## src/rtl/multicycle_control_fsm_pkg.sv

```systemverilog
// Shared definitions for the multicycle RV32I-subset control unit:
// state encoding, opcode constants, ALU control codes and mux select codes.
package multicycle_control_fsm_pkg;

  // State encoding
  localparam logic [3:0] ENC_FETCH     = 4'd0;
  localparam logic [3:0] ENC_DECODE    = 4'd1;
  localparam logic [3:0] ENC_MEM_ADDR  = 4'd2;
  localparam logic [3:0] ENC_MEM_READ  = 4'd3;
  localparam logic [3:0] ENC_MEM_WB    = 4'd4;
  localparam logic [3:0] ENC_MEM_WRITE = 4'd5;
  localparam logic [3:0] ENC_EXEC_R    = 4'd6;
  localparam logic [3:0] ENC_EXEC_I    = 4'd7;
  localparam logic [3:0] ENC_ALU_WB    = 4'd8;
  localparam logic [3:0] ENC_BRANCH    = 4'd9;
  localparam logic [3:0] ENC_BR_NT     = 4'd10;
  localparam logic [3:0] ENC_HALT      = 4'd11;

  typedef enum logic [3:0] {
    ST_FETCH     = ENC_FETCH,
    ST_DECODE    = ENC_DECODE,
    ST_MEM_ADDR  = ENC_MEM_ADDR,
    ST_MEM_READ  = ENC_MEM_READ,
    ST_MEM_WB    = ENC_MEM_WB,
    ST_MEM_WRITE = ENC_MEM_WRITE,
    ST_EXEC_R    = ENC_EXEC_R,
    ST_EXEC_I    = ENC_EXEC_I,
    ST_ALU_WB    = ENC_ALU_WB,
    ST_BRANCH    = ENC_BRANCH,
    ST_BR_NT     = ENC_BR_NT,
    ST_HALT      = ENC_HALT
  } state_e;

  // Opcodes (IR[6:0])
  localparam logic [6:0] OP_LOAD   = 7'b0000011;
  localparam logic [6:0] OP_STORE  = 7'b0100011;
  localparam logic [6:0] OP_R      = 7'b0110011;
  localparam logic [6:0] OP_IMM    = 7'b0010011;
  localparam logic [6:0] OP_BRANCH = 7'b1100011;

  // ALU control codes
  localparam logic [3:0] ALU_AND = 4'b0000;
  localparam logic [3:0] ALU_OR  = 4'b0001;
  localparam logic [3:0] ALU_ADD = 4'b0010;
  localparam logic [3:0] ALU_SUB = 4'b0110;

  // ALU B operand select
  localparam logic [1:0] SRCB_REG  = 2'b00;
  localparam logic [1:0] SRCB_FOUR = 2'b01;
  localparam logic [1:0] SRCB_IMM  = 2'b10;

  // ALU operation class handed to the ALU decoder
  localparam logic [1:0] ALUOP_ADD   = 2'b00;
  localparam logic [1:0] ALUOP_SUB   = 2'b01;
  localparam logic [1:0] ALUOP_FUNCT = 2'b10;

  // True for a state whose exit completes an instruction. BRANCH only
  // completes when the branch is taken; otherwise BR_NT finishes it.
  function automatic logic is_retiring(input state_e s, input logic zero);
    logic r;
    case (s)
      ST_MEM_WB, ST_MEM_WRITE, ST_ALU_WB, ST_BR_NT: r = 1'b1;
      ST_BRANCH:                                    r = zero;
      default:                                      r = 1'b0;
    endcase
    return r;
  endfunction

endpackage

```

## src/rtl/multicycle_control_fsm_alu_decoder.sv

```systemverilog
// ALU decoder: maps (ALUOp, funct3, funct7_5) to an ALU control code.
// The illegal flag reports R-type funct combinations this core cannot
// execute; it is evaluated regardless of ALUOp so DECODE can use it.
module multicycle_control_fsm_alu_decoder
  import multicycle_control_fsm_pkg::*;
(
  input  logic [1:0] alu_op,
  input  logic [2:0] funct3,
  input  logic       funct7_5,
  output logic [3:0] alu_control,
  output logic       illegal
);

  logic [3:0] funct_ctrl_s;

  // Decode the R-type funct fields into an ALU operation and legality flag
  always_comb begin
    funct_ctrl_s = ALU_ADD;
    illegal      = 1'b0;
    case ({funct3, funct7_5})
      4'b0000: funct_ctrl_s = ALU_ADD;
      4'b0001: funct_ctrl_s = ALU_SUB;
      4'b1110: funct_ctrl_s = ALU_AND;
      4'b1100: funct_ctrl_s = ALU_OR;
      default: begin
        funct_ctrl_s = ALU_ADD;
        illegal      = 1'b1;
      end
    endcase
  end

  // Select the final ALU control code from the operation class
  always_comb begin
    alu_control = ALU_ADD;
    case (alu_op)
      ALUOP_ADD:   alu_control = ALU_ADD;
      ALUOP_SUB:   alu_control = ALU_SUB;
      ALUOP_FUNCT: alu_control = funct_ctrl_s;
      default:     alu_control = ALU_ADD;
    endcase
  end

endmodule

```

## src/rtl/multicycle_control_fsm.sv

```systemverilog
// Control unit for the multicycle RV32I-subset datapath. One state per
// cycle; outputs are decoded from the current state (PCWrite in BRANCH
// also follows zero). Keeps a count of retired instructions.
module multicycle_control_fsm
  import multicycle_control_fsm_pkg::*;
#(
  parameter int CNT_W = 32
) (
  input  logic             clk,
  input  logic             reset,
  input  logic [6:0]       opcode,
  input  logic [2:0]       funct3,
  input  logic             funct7_5,
  input  logic             zero,
  output logic             PCWrite,
  output logic             IorD,
  output logic             MemRead,
  output logic             MemWrite,
  output logic             IRWrite,
  output logic             MemtoReg,
  output logic             ALUSrcA,
  output logic [1:0]       ALUSrcB,
  output logic             PCSource,
  output logic             RegWrite,
  output logic [3:0]       ALUControl,
  output logic             halted,
  output logic [CNT_W-1:0] retired
);

  state_e           state_q, state_d;
  logic [CNT_W-1:0] retired_q, retired_d;
  logic [1:0]       alu_op_s;
  logic [3:0]       alu_ctrl_s;
  logic             funct_illegal_s;
  logic             pc4_s;

  // Operation class for the ALU decoder in the current state
  always_comb begin
    alu_op_s = ALUOP_ADD;
    case (state_q)
      ST_EXEC_R: alu_op_s = ALUOP_FUNCT;
      ST_BRANCH: alu_op_s = ALUOP_SUB;
      default:   alu_op_s = ALUOP_ADD;
    endcase
  end

  multicycle_control_fsm_alu_decoder u_alu_decoder (
    .alu_op      (alu_op_s),
    .funct3      (funct3),
    .funct7_5    (funct7_5),
    .alu_control (alu_ctrl_s),
    .illegal     (funct_illegal_s)
  );

  // Next-state sequencing and retired-instruction counting
  always_comb begin
    state_d   = state_q;
    retired_d = retired_q;
    if (reset) begin
      state_d   = ST_FETCH;
      retired_d = '0;
    end else begin
      case (state_q)
        ST_FETCH:  state_d = ST_DECODE;
        ST_DECODE: begin
          case (opcode)
            OP_LOAD, OP_STORE: state_d = ST_MEM_ADDR;
            OP_R:      state_d = funct_illegal_s ? ST_HALT : ST_EXEC_R;
            OP_IMM:    state_d = (funct3 == 3'b000) ? ST_EXEC_I : ST_HALT;
            OP_BRANCH: state_d = (funct3 == 3'b000) ? ST_BRANCH : ST_HALT;
            default:   state_d = ST_HALT;
          endcase
        end
        ST_MEM_ADDR:  state_d = (opcode == OP_LOAD) ? ST_MEM_READ : ST_MEM_WRITE;
        ST_MEM_READ:  state_d = ST_MEM_WB;
        ST_MEM_WB:    state_d = ST_FETCH;
        ST_MEM_WRITE: state_d = ST_FETCH;
        ST_EXEC_R:    state_d = ST_ALU_WB;
        ST_EXEC_I:    state_d = ST_ALU_WB;
        ST_ALU_WB:    state_d = ST_FETCH;
        ST_BRANCH:    state_d = zero ? ST_FETCH : ST_BR_NT;
        ST_BR_NT:     state_d = ST_FETCH;
        ST_HALT:      state_d = ST_HALT;
        default:      state_d = ST_HALT;
      endcase
      if (is_retiring(state_q, zero)) begin
        retired_d = retired_q + CNT_W'(1);
      end else begin
        retired_d = retired_q;
      end
    end
  end

  // State and counter registers
  always_ff @(posedge clk) begin
    state_q   <= state_d;
    retired_q <= retired_d;
  end

  // Output decode; every terminal state except taken BRANCH adds PC+4
  always_comb begin
    PCWrite    = 1'b0;
    IorD       = 1'b0;
    MemRead    = 1'b0;
    MemWrite   = 1'b0;
    IRWrite    = 1'b0;
    MemtoReg   = 1'b0;
    ALUSrcA    = 1'b0;
    ALUSrcB    = SRCB_REG;
    PCSource   = 1'b0;
    RegWrite   = 1'b0;
    ALUControl = 4'b0000;
    halted     = 1'b0;
    pc4_s      = 1'b0;
    if (!reset) begin
      case (state_q)
        ST_FETCH: begin
          MemRead = 1'b1;
          IRWrite = 1'b1;
        end
        ST_DECODE: begin
          ALUSrcB    = SRCB_IMM;
          ALUControl = ALU_ADD;
        end
        ST_MEM_ADDR, ST_EXEC_I: begin
          ALUSrcA    = 1'b1;
          ALUSrcB    = SRCB_IMM;
          ALUControl = ALU_ADD;
        end
        ST_MEM_READ: begin
          IorD    = 1'b1;
          MemRead = 1'b1;
        end
        ST_MEM_WB: begin
          RegWrite = 1'b1;
          MemtoReg = 1'b1;
          pc4_s    = 1'b1;
        end
        ST_MEM_WRITE: begin
          IorD     = 1'b1;
          MemWrite = 1'b1;
          pc4_s    = 1'b1;
        end
        ST_EXEC_R: begin
          ALUSrcA    = 1'b1;
          ALUSrcB    = SRCB_REG;
          ALUControl = alu_ctrl_s;
        end
        ST_ALU_WB: begin
          RegWrite = 1'b1;
          pc4_s    = 1'b1;
        end
        ST_BRANCH: begin
          ALUSrcA    = 1'b1;
          ALUSrcB    = SRCB_REG;
          ALUControl = alu_ctrl_s;
          PCSource   = 1'b1;
          PCWrite    = zero;
        end
        ST_BR_NT: pc4_s  = 1'b1;
        ST_HALT:  halted = 1'b1;
        default:  halted = 1'b1;
      endcase
      if (pc4_s) begin
        ALUSrcA    = 1'b0;
        ALUSrcB    = SRCB_FOUR;
        ALUControl = ALU_ADD;
        PCSource   = 1'b0;
        PCWrite    = 1'b1;
      end else begin
        pc4_s = 1'b0;
      end
    end else begin
      pc4_s = 1'b0;
    end
  end

  // Counter is forced to zero while reset is held, even before the first edge
  assign retired = reset ? '0 : retired_q;

endmodule

```

## config.mk

```make
export PLATFORM = asap7
export DESIGN_NAME = multicycle_control_fsm
export DESIGN_NICKNAME = d
export VERILOG_FILES = /design/src/rtl/multicycle_control_fsm_pkg.sv /design/src/rtl/multicycle_control_fsm_alu_decoder.sv /design/src/rtl/multicycle_control_fsm.sv
export SDC_FILE = /design/constraint.sdc
export NUM_CORES = 1
export LEC_CHECK = 0
export ABC_AREA = 1
export BUFFER_PORTS_ARGS = -buffer_cell BUFx4_ASAP7_75t_R
export CORE_UTILIZATION = 50
export CORNER = BC
export CTS_CLUSTER_SIZE = 28
export DETAILED_ROUTE_END_ITERATION = 16
export HOLD_SLACK_MARGIN = 12.0
export PLACE_DENSITY = 0.73
export SYNTH_ARGS = -nofsm -noshare
export SYNTH_HDL_FRONTEND = slang
export SYNTH_SLANG_ARGS = --single-unit
```

## constraint.sdc

```tcl
# times in ps, capacitances in fF
create_clock -name clk -period 369 [get_ports clk]
set_clock_uncertainty 20 [all_clocks]
set_input_delay 36.9 -clock clk [delete_from_list [all_inputs] [get_ports clk]]
set_output_delay 36.9 -clock clk [all_outputs]
set_load 2 [all_outputs]
```

==> results of run 1 <==
==> flip-flops by register name, indices dropped and copies added, names as in the netlist <==
register,flops
retired_q,32
state_q,4
==> final cells by class <==
type | count | share of cell area
repair buffers | 65 | 0.132
multi-input cells | 263 | 0.542
well taps | 66 | 0.0391
flip-flops and latches | 36 | 0.213
tie cells | 1 | 0.000888
inverters | 53 | 0.0495
clock inverters | 1 | 0.00148
clock buffers | 7 | 0.0210
==> power groups by stage <==
stage / Sequential [W] / Clock, W / Combinational [W]
final: 0.000178 / 0.000130 / 0.000178
after global placement: 0.000184 / 0 / 0.000177
after CTS: 0.000178 / 0.000130 / 0.000178
after global routing: 0.000179 / 0.000134 / 0.000185
after detailed placement: 0.000184 / 0 / 0.000177
after floorplan: 0.000180 / 0 / 0.000148
==> worst max-delay path, stage by stage, from the launching register on <==
cell      delay [ps]
DFFHQNx1          58
INVx2             14
NAND2x2           17
NOR2x1            29
AO21x1            22
OA21x2            17
AO21x1            16
BUFx4             19
==> worst max path at each step <==
stage	slack (ps)	cells after the start	end	startpoint
floorplan	148	9	retired_q[15]	state_q[0]
global placement	121	9	retired_q[8]	state_q[0]
detailed placement	116	9	retired_q[8]	state_q[0]
CTS	79	7	ALUControl[1]	state_q[0]
global route	70	7	ALUControl[1]	state_q[0]
finish	79	7	ALUControl[1]	state_q[0]
==> logic make-up (layout without fill, tap and decap cells) <==
logic type	Yosys count	after routing	share of synthesized area
simple gates	197	197	0.474
xor+xnor	1	1	0.00393
compound gates	65	65	0.176
other cells	1	1	0.00107
flops	36	36	0.257
buf+inv	67	126	0.0882
==> stage by stage <==
step	total power [W]	std cells	setup slack, ps	instance area, um2	hold WS [ps]
after floorplan	0.000328	367	148	40.9	24.7
after global placement	0.000360	481	121	47.9	26.8
after detailed placement	0.000361	481	116	47.9	26.9
after CTS	0.000486	492	79.4	49.2	13.0
after global routing	0.000499	492	70.2	49.2	12.9
final	0.000485	492	79.0	49.2	13.7
==> layer usage <==
metal	GRT usage	up-vias
M1	-	1280
M2	0.176	1579
M3	0.154	137
M4	0.0292	36
M5	0.0195	0
M6	0	0
M7	0	-
==> synth_stat cells, drive strengths merged, types with 7 or more instances <==
cell type  count
AND2          25
AND3          28
AO21          14
AOI21         16
BUF           14
DFFHQN        36
INV           53
NAND2         32
NAND3          7
NOR2          80
NOR3           9
OA21          14
OAI21         16
==> placed cells by master (no fill, tap or decap), types with 8 or more instances in the layout <==
cell	Yosys	layout
AND2x2	25	25
NAND2x1	27	27
AND3x1	27	27
NOR3x1	8	8
OAI21x1	16	16
BUFx4	0	60
DFFHQNx1	36	36
AO21x1	14	14
NOR2x1	73	73
INVx1	47	47
AOI21x1	16	16
BUFx2	12	8
OA21x2	14	14
==> what timing repair did <==
action,CTS,global route
hold buffers,3,0
gates resized for setup,0,0
endpoints found under the hold margin,4,0
==> qor.csv, run 1 <==
metric,value,unit
status,"complete, no violations",
clk_pin_slew,26,ps
power.density,9860,mW/mm2
startpoint_type,flop,
detail-route-antenna-nets,0,
critPathMaxFanout,6,
synthCells,367,
dp_hpwl,610,um
routed_wirelength,756,um
drive_gt1_frac,0.333,
cap_viol_max_count,0,
hold_path.class,in -> reg,
drt-m2-wl,306,um
fp.dieW,11.0,um
die_y,11.0,um
fill_cells,451,
m3_length,363,um
fmax,3450,MHz
finalHoldViolCount,0,
syn2layout_area_growth,20.5,%
p_comb_frac,0.366,
cts_tree,done,
cts_inserted_buffers,5,
syn_area,40.9,um2
synth.area.top_cells,"DFFHQNx1 26%, NOR2x1 16%, AND3x1 5.8%",
min_period,290,ps
end_kind,primary output,
grt_max_degree,39,
yosys_warnings,1,
arrival,233,ps
synth_top_area_share,0.257,
synth_area_per_cell,0.111,um2
cts.htree.levels,2,
drt-initial-drc-count,31,
ys.flop_type,DFFHQNx1,
m4_wirelength,59,um
tightest_slew,114,ps
viasPerCell,6.16,
die_area,122,um2
synth_nets,381,
r2r-start,state_q[0],
netlist-cell-type-count,31,
core_area,79.9,um2
pwr-share-seq,0.367,
reg2reg_slack,112,ps
setup_viol,0,
utilization,0.616,
rr_worst_depth,9,
antenna_cells,0,
leakage,30.2,nW
cts.sinks,36,
intPower,0.000306,W
start_util,0.512,
worstReg2RegEnd,retired_q[8],
yosysSeqAreaShare,0.257,
grt_first_pass_wirelength,1270,um
clkPwrFrac,0.267,
hold_start,opcode[6],
clockRootBuffer,BUFx2,
ioPinCount,62,
first_pass_iters,4,
clock_latency,40,ps
post_drt_wl_per_cell,1.54,um
cts_max_path_buffers,2,
rsz0062_at_grt,no,
port_buffers,60,
fin_crit_sh,0.786,
ys_async_sr_fraction,0,
routed.top_layer,M5,
layout.nets,439,
worstSetupPathType,reg -> out,
holdPathEnd,state_q[0],
netSwitchingFraction,0.369,
tns,0,ps
timing.slew.headroom,0.644,
slew_viol_final,0,
overflow,0,
postCtsSetupBuffers,0,
cp_data_required_time,312,ps
synth.ff_latch_count,36,
dr_total_vias,3032,
drcViolationCount,0,
ff_latch_area,10.5,um2
power_switching,0.000179,W
hold_path_depth,4,
grt_pass1_vias,2957,
gr-usage-all-layers,0.0780,
peakVddDrop,0.00355,V
multi_input_area,26.7,um2
gp_congestion,0.581,
rows,33,
synth_top_area_cell,DFFHQNx1,
(Power assumes the default switching activity.)
==> run 2, diff against run 1 <==
clock period = 290 ps   (was 369 ps; I/O delays follow)
==> run 2 against run 1 <==
- via count rose by 2.5%
- worst setup slack worse by 72 ps
- total power is 28% higher
- sequential power up 28%
- highest routed layer unchanged
- largest cell class unchanged
- non-clock buffer count up 3
==> qor.csv, run 2 (same netlist as run 1, synthesis figures left out) <==
metric,value,unit,change
status,"complete, no violations",,
layout.nets,442,,+0.68%
end_kind,primary output,,
cap_viol_max_count,0,,unchanged
gr-usage-all-layers,0.0791,,+0.00109
mostFrequentLayoutCell,NOR2x1,,
core_area,79.9,um2,unchanged
cts.htree.levels,2,,unchanged
reg_top3,"retired_q x32, state_q x4",,
grt_pass1_vias,3025,,+2.3%
peakVddDrop,0.00412,V,+16%
tightest_slew,71.2,ps,-42.9 ps
gp_congestion,0.587,,+1.1%
tns,0,ps,unchanged
crit_family,flip-flops,,
path_cells,NAND2x2 > NOR2x1 > AO21x1 > OA21x2 > AO21x1 > BUFx4,,
dr_total_vias,3108,,+2.5%
ioPinCount,62,,unchanged
multi_input_area,26.7,um2,unchanged
dp_hpwl,610,um,about the same
fp.dieW,11.0,um,unchanged
place_ws,38.8,ps,-76.8 ps
critPathMaxFanout,6,,unchanged
m3_length,365,um,+0.55%
timing.slew.headroom,0.778,,+0.134
rows,33,,unchanged
cts.sinks,36,,unchanged
ff_latch_area,10.5,um2,+0.14%
viasPerCell,6.28,,+1.9%
fin_crit_sh,0.976,,
reg2reg_slack,36,ps,-76 ps
slew_viol_final,0,,unchanged
power.density,12600,mW/mm2,+27%
start_util,0.512,,unchanged
m4_wirelength,64,um,+8.5%
cts_max_path_buffers,2,,unchanged
routed_wirelength,771,um,+2.0%
crit_slowest_cell,DFFHQNx1,,
detail-route-antenna-nets,0,,unchanged
antenna_cells,0,,unchanged
clock_latency,40,ps,about the same
regMostFlops,retired_q,,
finalHoldViolCount,0,,unchanged
fill_cells,440,,-2.4%
port_buffers,60,,unchanged
final_cell_mix,"73 x NOR2x1, 60 x BUFx4, 47 x INVx1",,
cpMostUsedCell,AO21x1,,
grt_max_degree,29,,-26%
first_pass_iters,3,,-1
worstSetupPathType,reg -> out,,
setup_slack,7.06,ps,-71.9 ps
grt_first_pass_wirelength,1300,um,+2.4%
arrival,234,ps,about the same
drive_gt1_frac,0.340,,+0.00699
largest_reg_flops,32,,unchanged
rsz0062_at_grt,no,,
die_y,11.0,um,unchanged
cts_inserted_buffers,5,,unchanged
leakage,30.6,nW,+1.2%
hold_path.class,in -> reg,,
die_area,122,um2,unchanged
setup_viol,0,,unchanged
startpoint_type,flop,,
cp_data_required_time,241,ps,-71 ps
cts_tree,done,,
fmax,3530,MHz,
syn2layout_area_growth,21.4,%,
path_buf_inv,1,,-1
cpPeakStageDelay,60,ps,about the same
overflow,0,,unchanged
clk_pin_slew,27,ps,about the same
drcViolationCount,0,,unchanged
drt-initial-drc-count,57,,+84%
post_drt_wl_per_cell,1.56,um,+1.4%
min_period,283,ps,
drt-m2-wl,312,um,+2.0%
clockRootBuffer,BUFx2,,
==> run 2: cell types whose count changed in the layout (fill, tap and decap cells not counted), sizes merged <==
cell and change:
BUF +3
==> run 2: metal layers <==
layer	GRT usage	share of wire	vias up
M1	-	-	1286
M2	0.175	0.40	1641
M3	0.157	0.47	143
M4	0.0306	0.083	38
M5	0.0222	0.036	0
M6	0	0	0
M7	0	0	-
==> run 2: layout make-up <==
type,instances,share of cell area
clock buffer,7,0.0209
clock inverter,1,0.00147
inverter,53,0.0491
multi-input combinational,263,0.539
sequential,36,0.212
tap,66,0.0388
tie,1,0.000882
timing repair buffer,68,0.138
==> run 2: what timing repair did <==
action	4_1_cts	5_1_grt
gates resized for setup	0	1
setup endpoints to repair	0	1
setup buffers	0	0
hold buffers	6	0
endpoints found under the hold margin	7	0
==> run 2: worst paths after layout <==
check | start | end | cells past startpoint
worst max-delay path | state_q[1] | ALUControl[1] | 6
worst min-delay path | funct3[2] | state_q[1] | 4
worst max register to register | state_q[1] | retired_q[8] | 8
worst min register to register | retired_q[27] | retired_q[27] | 1
==> run 2: metrics by stage <==
stage | area [um2] | util | power (W) | hold slack, ps | cells
floorplan | 40.9 | - | 0.000417 | 24.7 | 367
global placement | 48.0 | 0.601 | 0.000459 | 26.6 | 481
detailed placement | 48.0 | 0.601 | 0.000461 | 26.9 | 481
CTS | 49.6 | 0.621 | 0.000623 | 13.0 | 495
global route | 49.6 | 0.621 | 0.000638 | 14.6 | 495
finish | 49.6 | 0.621 | 0.000623 | 15.4 | 495
==> run 2: worst reg2reg max path, delay by kind of cell, from the launching register on <==
family                 cells  stage delay [ps]
buffers and inverters      1               24
AOI/OAI and AO/OA          1                9
and+or+nand+nor            6              132
DFF                        1               60
==> run 2: report_power, final <==
group | internal, W | total [W] | switching (W)
clock network | 0.0000944 | 0.000165 | 0.0000710
logic | 0.0000930 | 0.000231 | 0.000138
registers | 0.000206 | 0.000227 | 0.0000213
==> run 3, diff against run 2 <==
==> constraint.sdc (replaced) <==
# times in ps, capacitances in fF
create_clock -name clk -period 310 [get_ports clk]
set_clock_uncertainty 20 [all_clocks]
set_input_delay 46.5 -clock clk [delete_from_list [all_inputs] [get_ports clk]]
set_output_delay 46.5 -clock clk [all_outputs]
set_load 2 [all_outputs]
==> run 3 against run 2 <==
- critical path depth up 1
- critical path type unchanged
- register-to-register slack better by 16 ps
- largest cell class unchanged
- total power decreased by 10%
- global-route usage fell by 0.24 points
==> qor.csv, run 3 (same netlist as run 1, synthesis figures left out) <==
metric,value,unit,change
status,"complete, no violations",,
path_cells,INVx2 > NAND2x2 > NOR2x1 > AO21x1 > OA21x2 > AO21x1 > BUFx4,,
antenna_cells,0,,unchanged
post_drt_wl_per_cell,1.52,um,-2.3%
drive_gt1_frac,0.330,,-0.0101
tightest_slew,114,ps,+42.9 ps
fin_crit_sh,0.957,,
ioPinCount,62,,unchanged
cts_resized,0,,unchanged
dp_hpwl,615,um,+0.87%
cpMostUsedCell,AO21x1,,
min_period,297,ps,
clockRootBuffer,BUFx2,,
drcViolationCount,0,,unchanged
core_area,79.9,um2,unchanged
rows,33,,unchanged
clk_pin_slew,24,ps,-3 ps
cts.htree.levels,2,,unchanged
crit_family,flip-flops,,
clock_latency,39,ps,about the same
grt_first_pass_wirelength,1250,um,-3.8%
grt_max_degree,48,,+66%
mostFrequentLayoutCell,NOR2x1,,
setup_viol,0,,unchanged
leakage,30.0,nW,-1.8%
holdBufCountCts,0,,-6
cts_inserted_buffers,5,,unchanged
cts_tree,done,,
end_kind,primary output,,
regMostFlops,retired_q,,
gr-usage-all-layers,0.0767,,-0.00236
overflow,0,,unchanged
ff_latch_area,10.5,um2,-0.14%
peakVddDrop,0.00323,V,-22%
port_buffers,60,,unchanged
slew_viol_final,0,,unchanged
cap_viol_max_count,0,,unchanged
first_pass_iters,3,,unchanged
m4_wirelength,56,um,-13%
start_util,0.512,,unchanged
viasPerCell,6.17,,-1.8%
finalHoldViolCount,0,,unchanged
cts.sinks,36,,unchanged
power.density,11400,mW/mm2,-9.3%
reg_top3,"retired_q x32, state_q x4",,
die_y,11.0,um,unchanged
worstSetupPathType,reg -> out,,
gp_congestion,0.583,,-0.72%
routed_wirelength,746,um,-3.2%
largest_reg_flops,32,,unchanged
layout.nets,437,,-1.1%
hold_path.class,in -> reg,,
total_power,0.000558,W,-10%
fp.dieW,11.0,um,unchanged
final_cell_mix,"73 x NOR2x1, 60 x BUFx4, 47 x INVx1",,
drt-initial-drc-count,30,,-47%
tns,0,ps,unchanged
startpoint_type,flop,,
cp_data_required_time,244,ps,+3 ps
path_buf_inv,2,,+1
cts_max_path_buffers,2,,unchanged
dr_total_vias,3021,,-2.8%
m3_length,343,um,-6.0%
multi_input_area,26.7,um2,unchanged
die_area,122,um2,unchanged
arrival,230,ps,-4 ps
syn2layout_area_growth,20.0,%,
timing.slew.headroom,0.644,,-0.134
cpPeakStageDelay,57,ps,-2 ps
detail-route-antenna-nets,0,,unchanged
grt_pass1_vias,2925,,-3.3%
fmax,3370,MHz,
crit_slowest_cell,DFFHQNx1,,
fill_cells,440,,unchanged
routed.top_layer,M5,,
rsz0062_at_grt,no,,
drt-m2-wl,319,um,+2.2%
critPathMaxFanout,6,,unchanged
postCtsSetupBuffers,0,,unchanged
run 3: per-layer routing:
| layer | up-vias | track usage |
|---|---|---|
| M7 | - | 0 |
| M6 | 0 | 0 |
| M5 | 0 | 0.0212 |
| M4 | 34 | 0.0243 |
| M3 | 130 | 0.149 |
| M2 | 1581 | 0.178 |
| M1 | 1276 | - |
run 3: path summary, 6_finish.rpt:
check | slack (ps) | startpoint | depth (start not counted) | end
worst min-delay path | 22 | reset | 3 | state_q[1]
worst min register to register | 27 | retired_q[31] | 2 | retired_q[31]
worst max register to register | 51 | state_q[0] | 9 | retired_q[8]
worst max-delay path | 13 | state_q[0] | 7 | ALUControl[1]
run 3: worst reg2reg max path, delay by kind of cell, from the launching register on:
family | cells | stage delay [ps]
flip-flops | 1 | 57
buffers and inverters | 2 | 42
AND/OR/NAND/NOR | 6 | 121
AO/OA/AOI/OAI | 1 | 9
run 3: cell type report:
type / count / area share
tie cells: 1 / 0.000893
inverters: 53 / 0.0497
multi-input cells: 263 / 0.545
clock buffers: 8 / 0.0193
well taps: 66 / 0.0393
repair buffers: 63 / 0.132
flip-flops and latches: 36 / 0.214
run 3: metrics by stage:
step | std cells | hold WS [ps] | instance area, um2 | util | setup slack, ps
final | 490 | 21.7 | 49.0 | 0.614 | 13.5
after global routing | 490 | 22.8 | 49.0 | 0.614 | 4.55
after CTS | 490 | 23.7 | 49.0 | 0.614 | 13.3
after detailed placement | 482 | 26.8 | 48.1 | 0.602 | 55.6
after global placement | 482 | 26.7 | 48.1 | 0.602 | 60.2
after floorplan | 367 | 24.7 | 40.9 | - | 79.5
run 3: power by group:
part           internal [W]  total, W  switching, W
Sequential         0.000192  0.000212     0.0000201
Combinational     0.0000846  0.000211      0.000127
Clock             0.0000730  0.000135     0.0000620
Total              0.000349  0.000558      0.000209
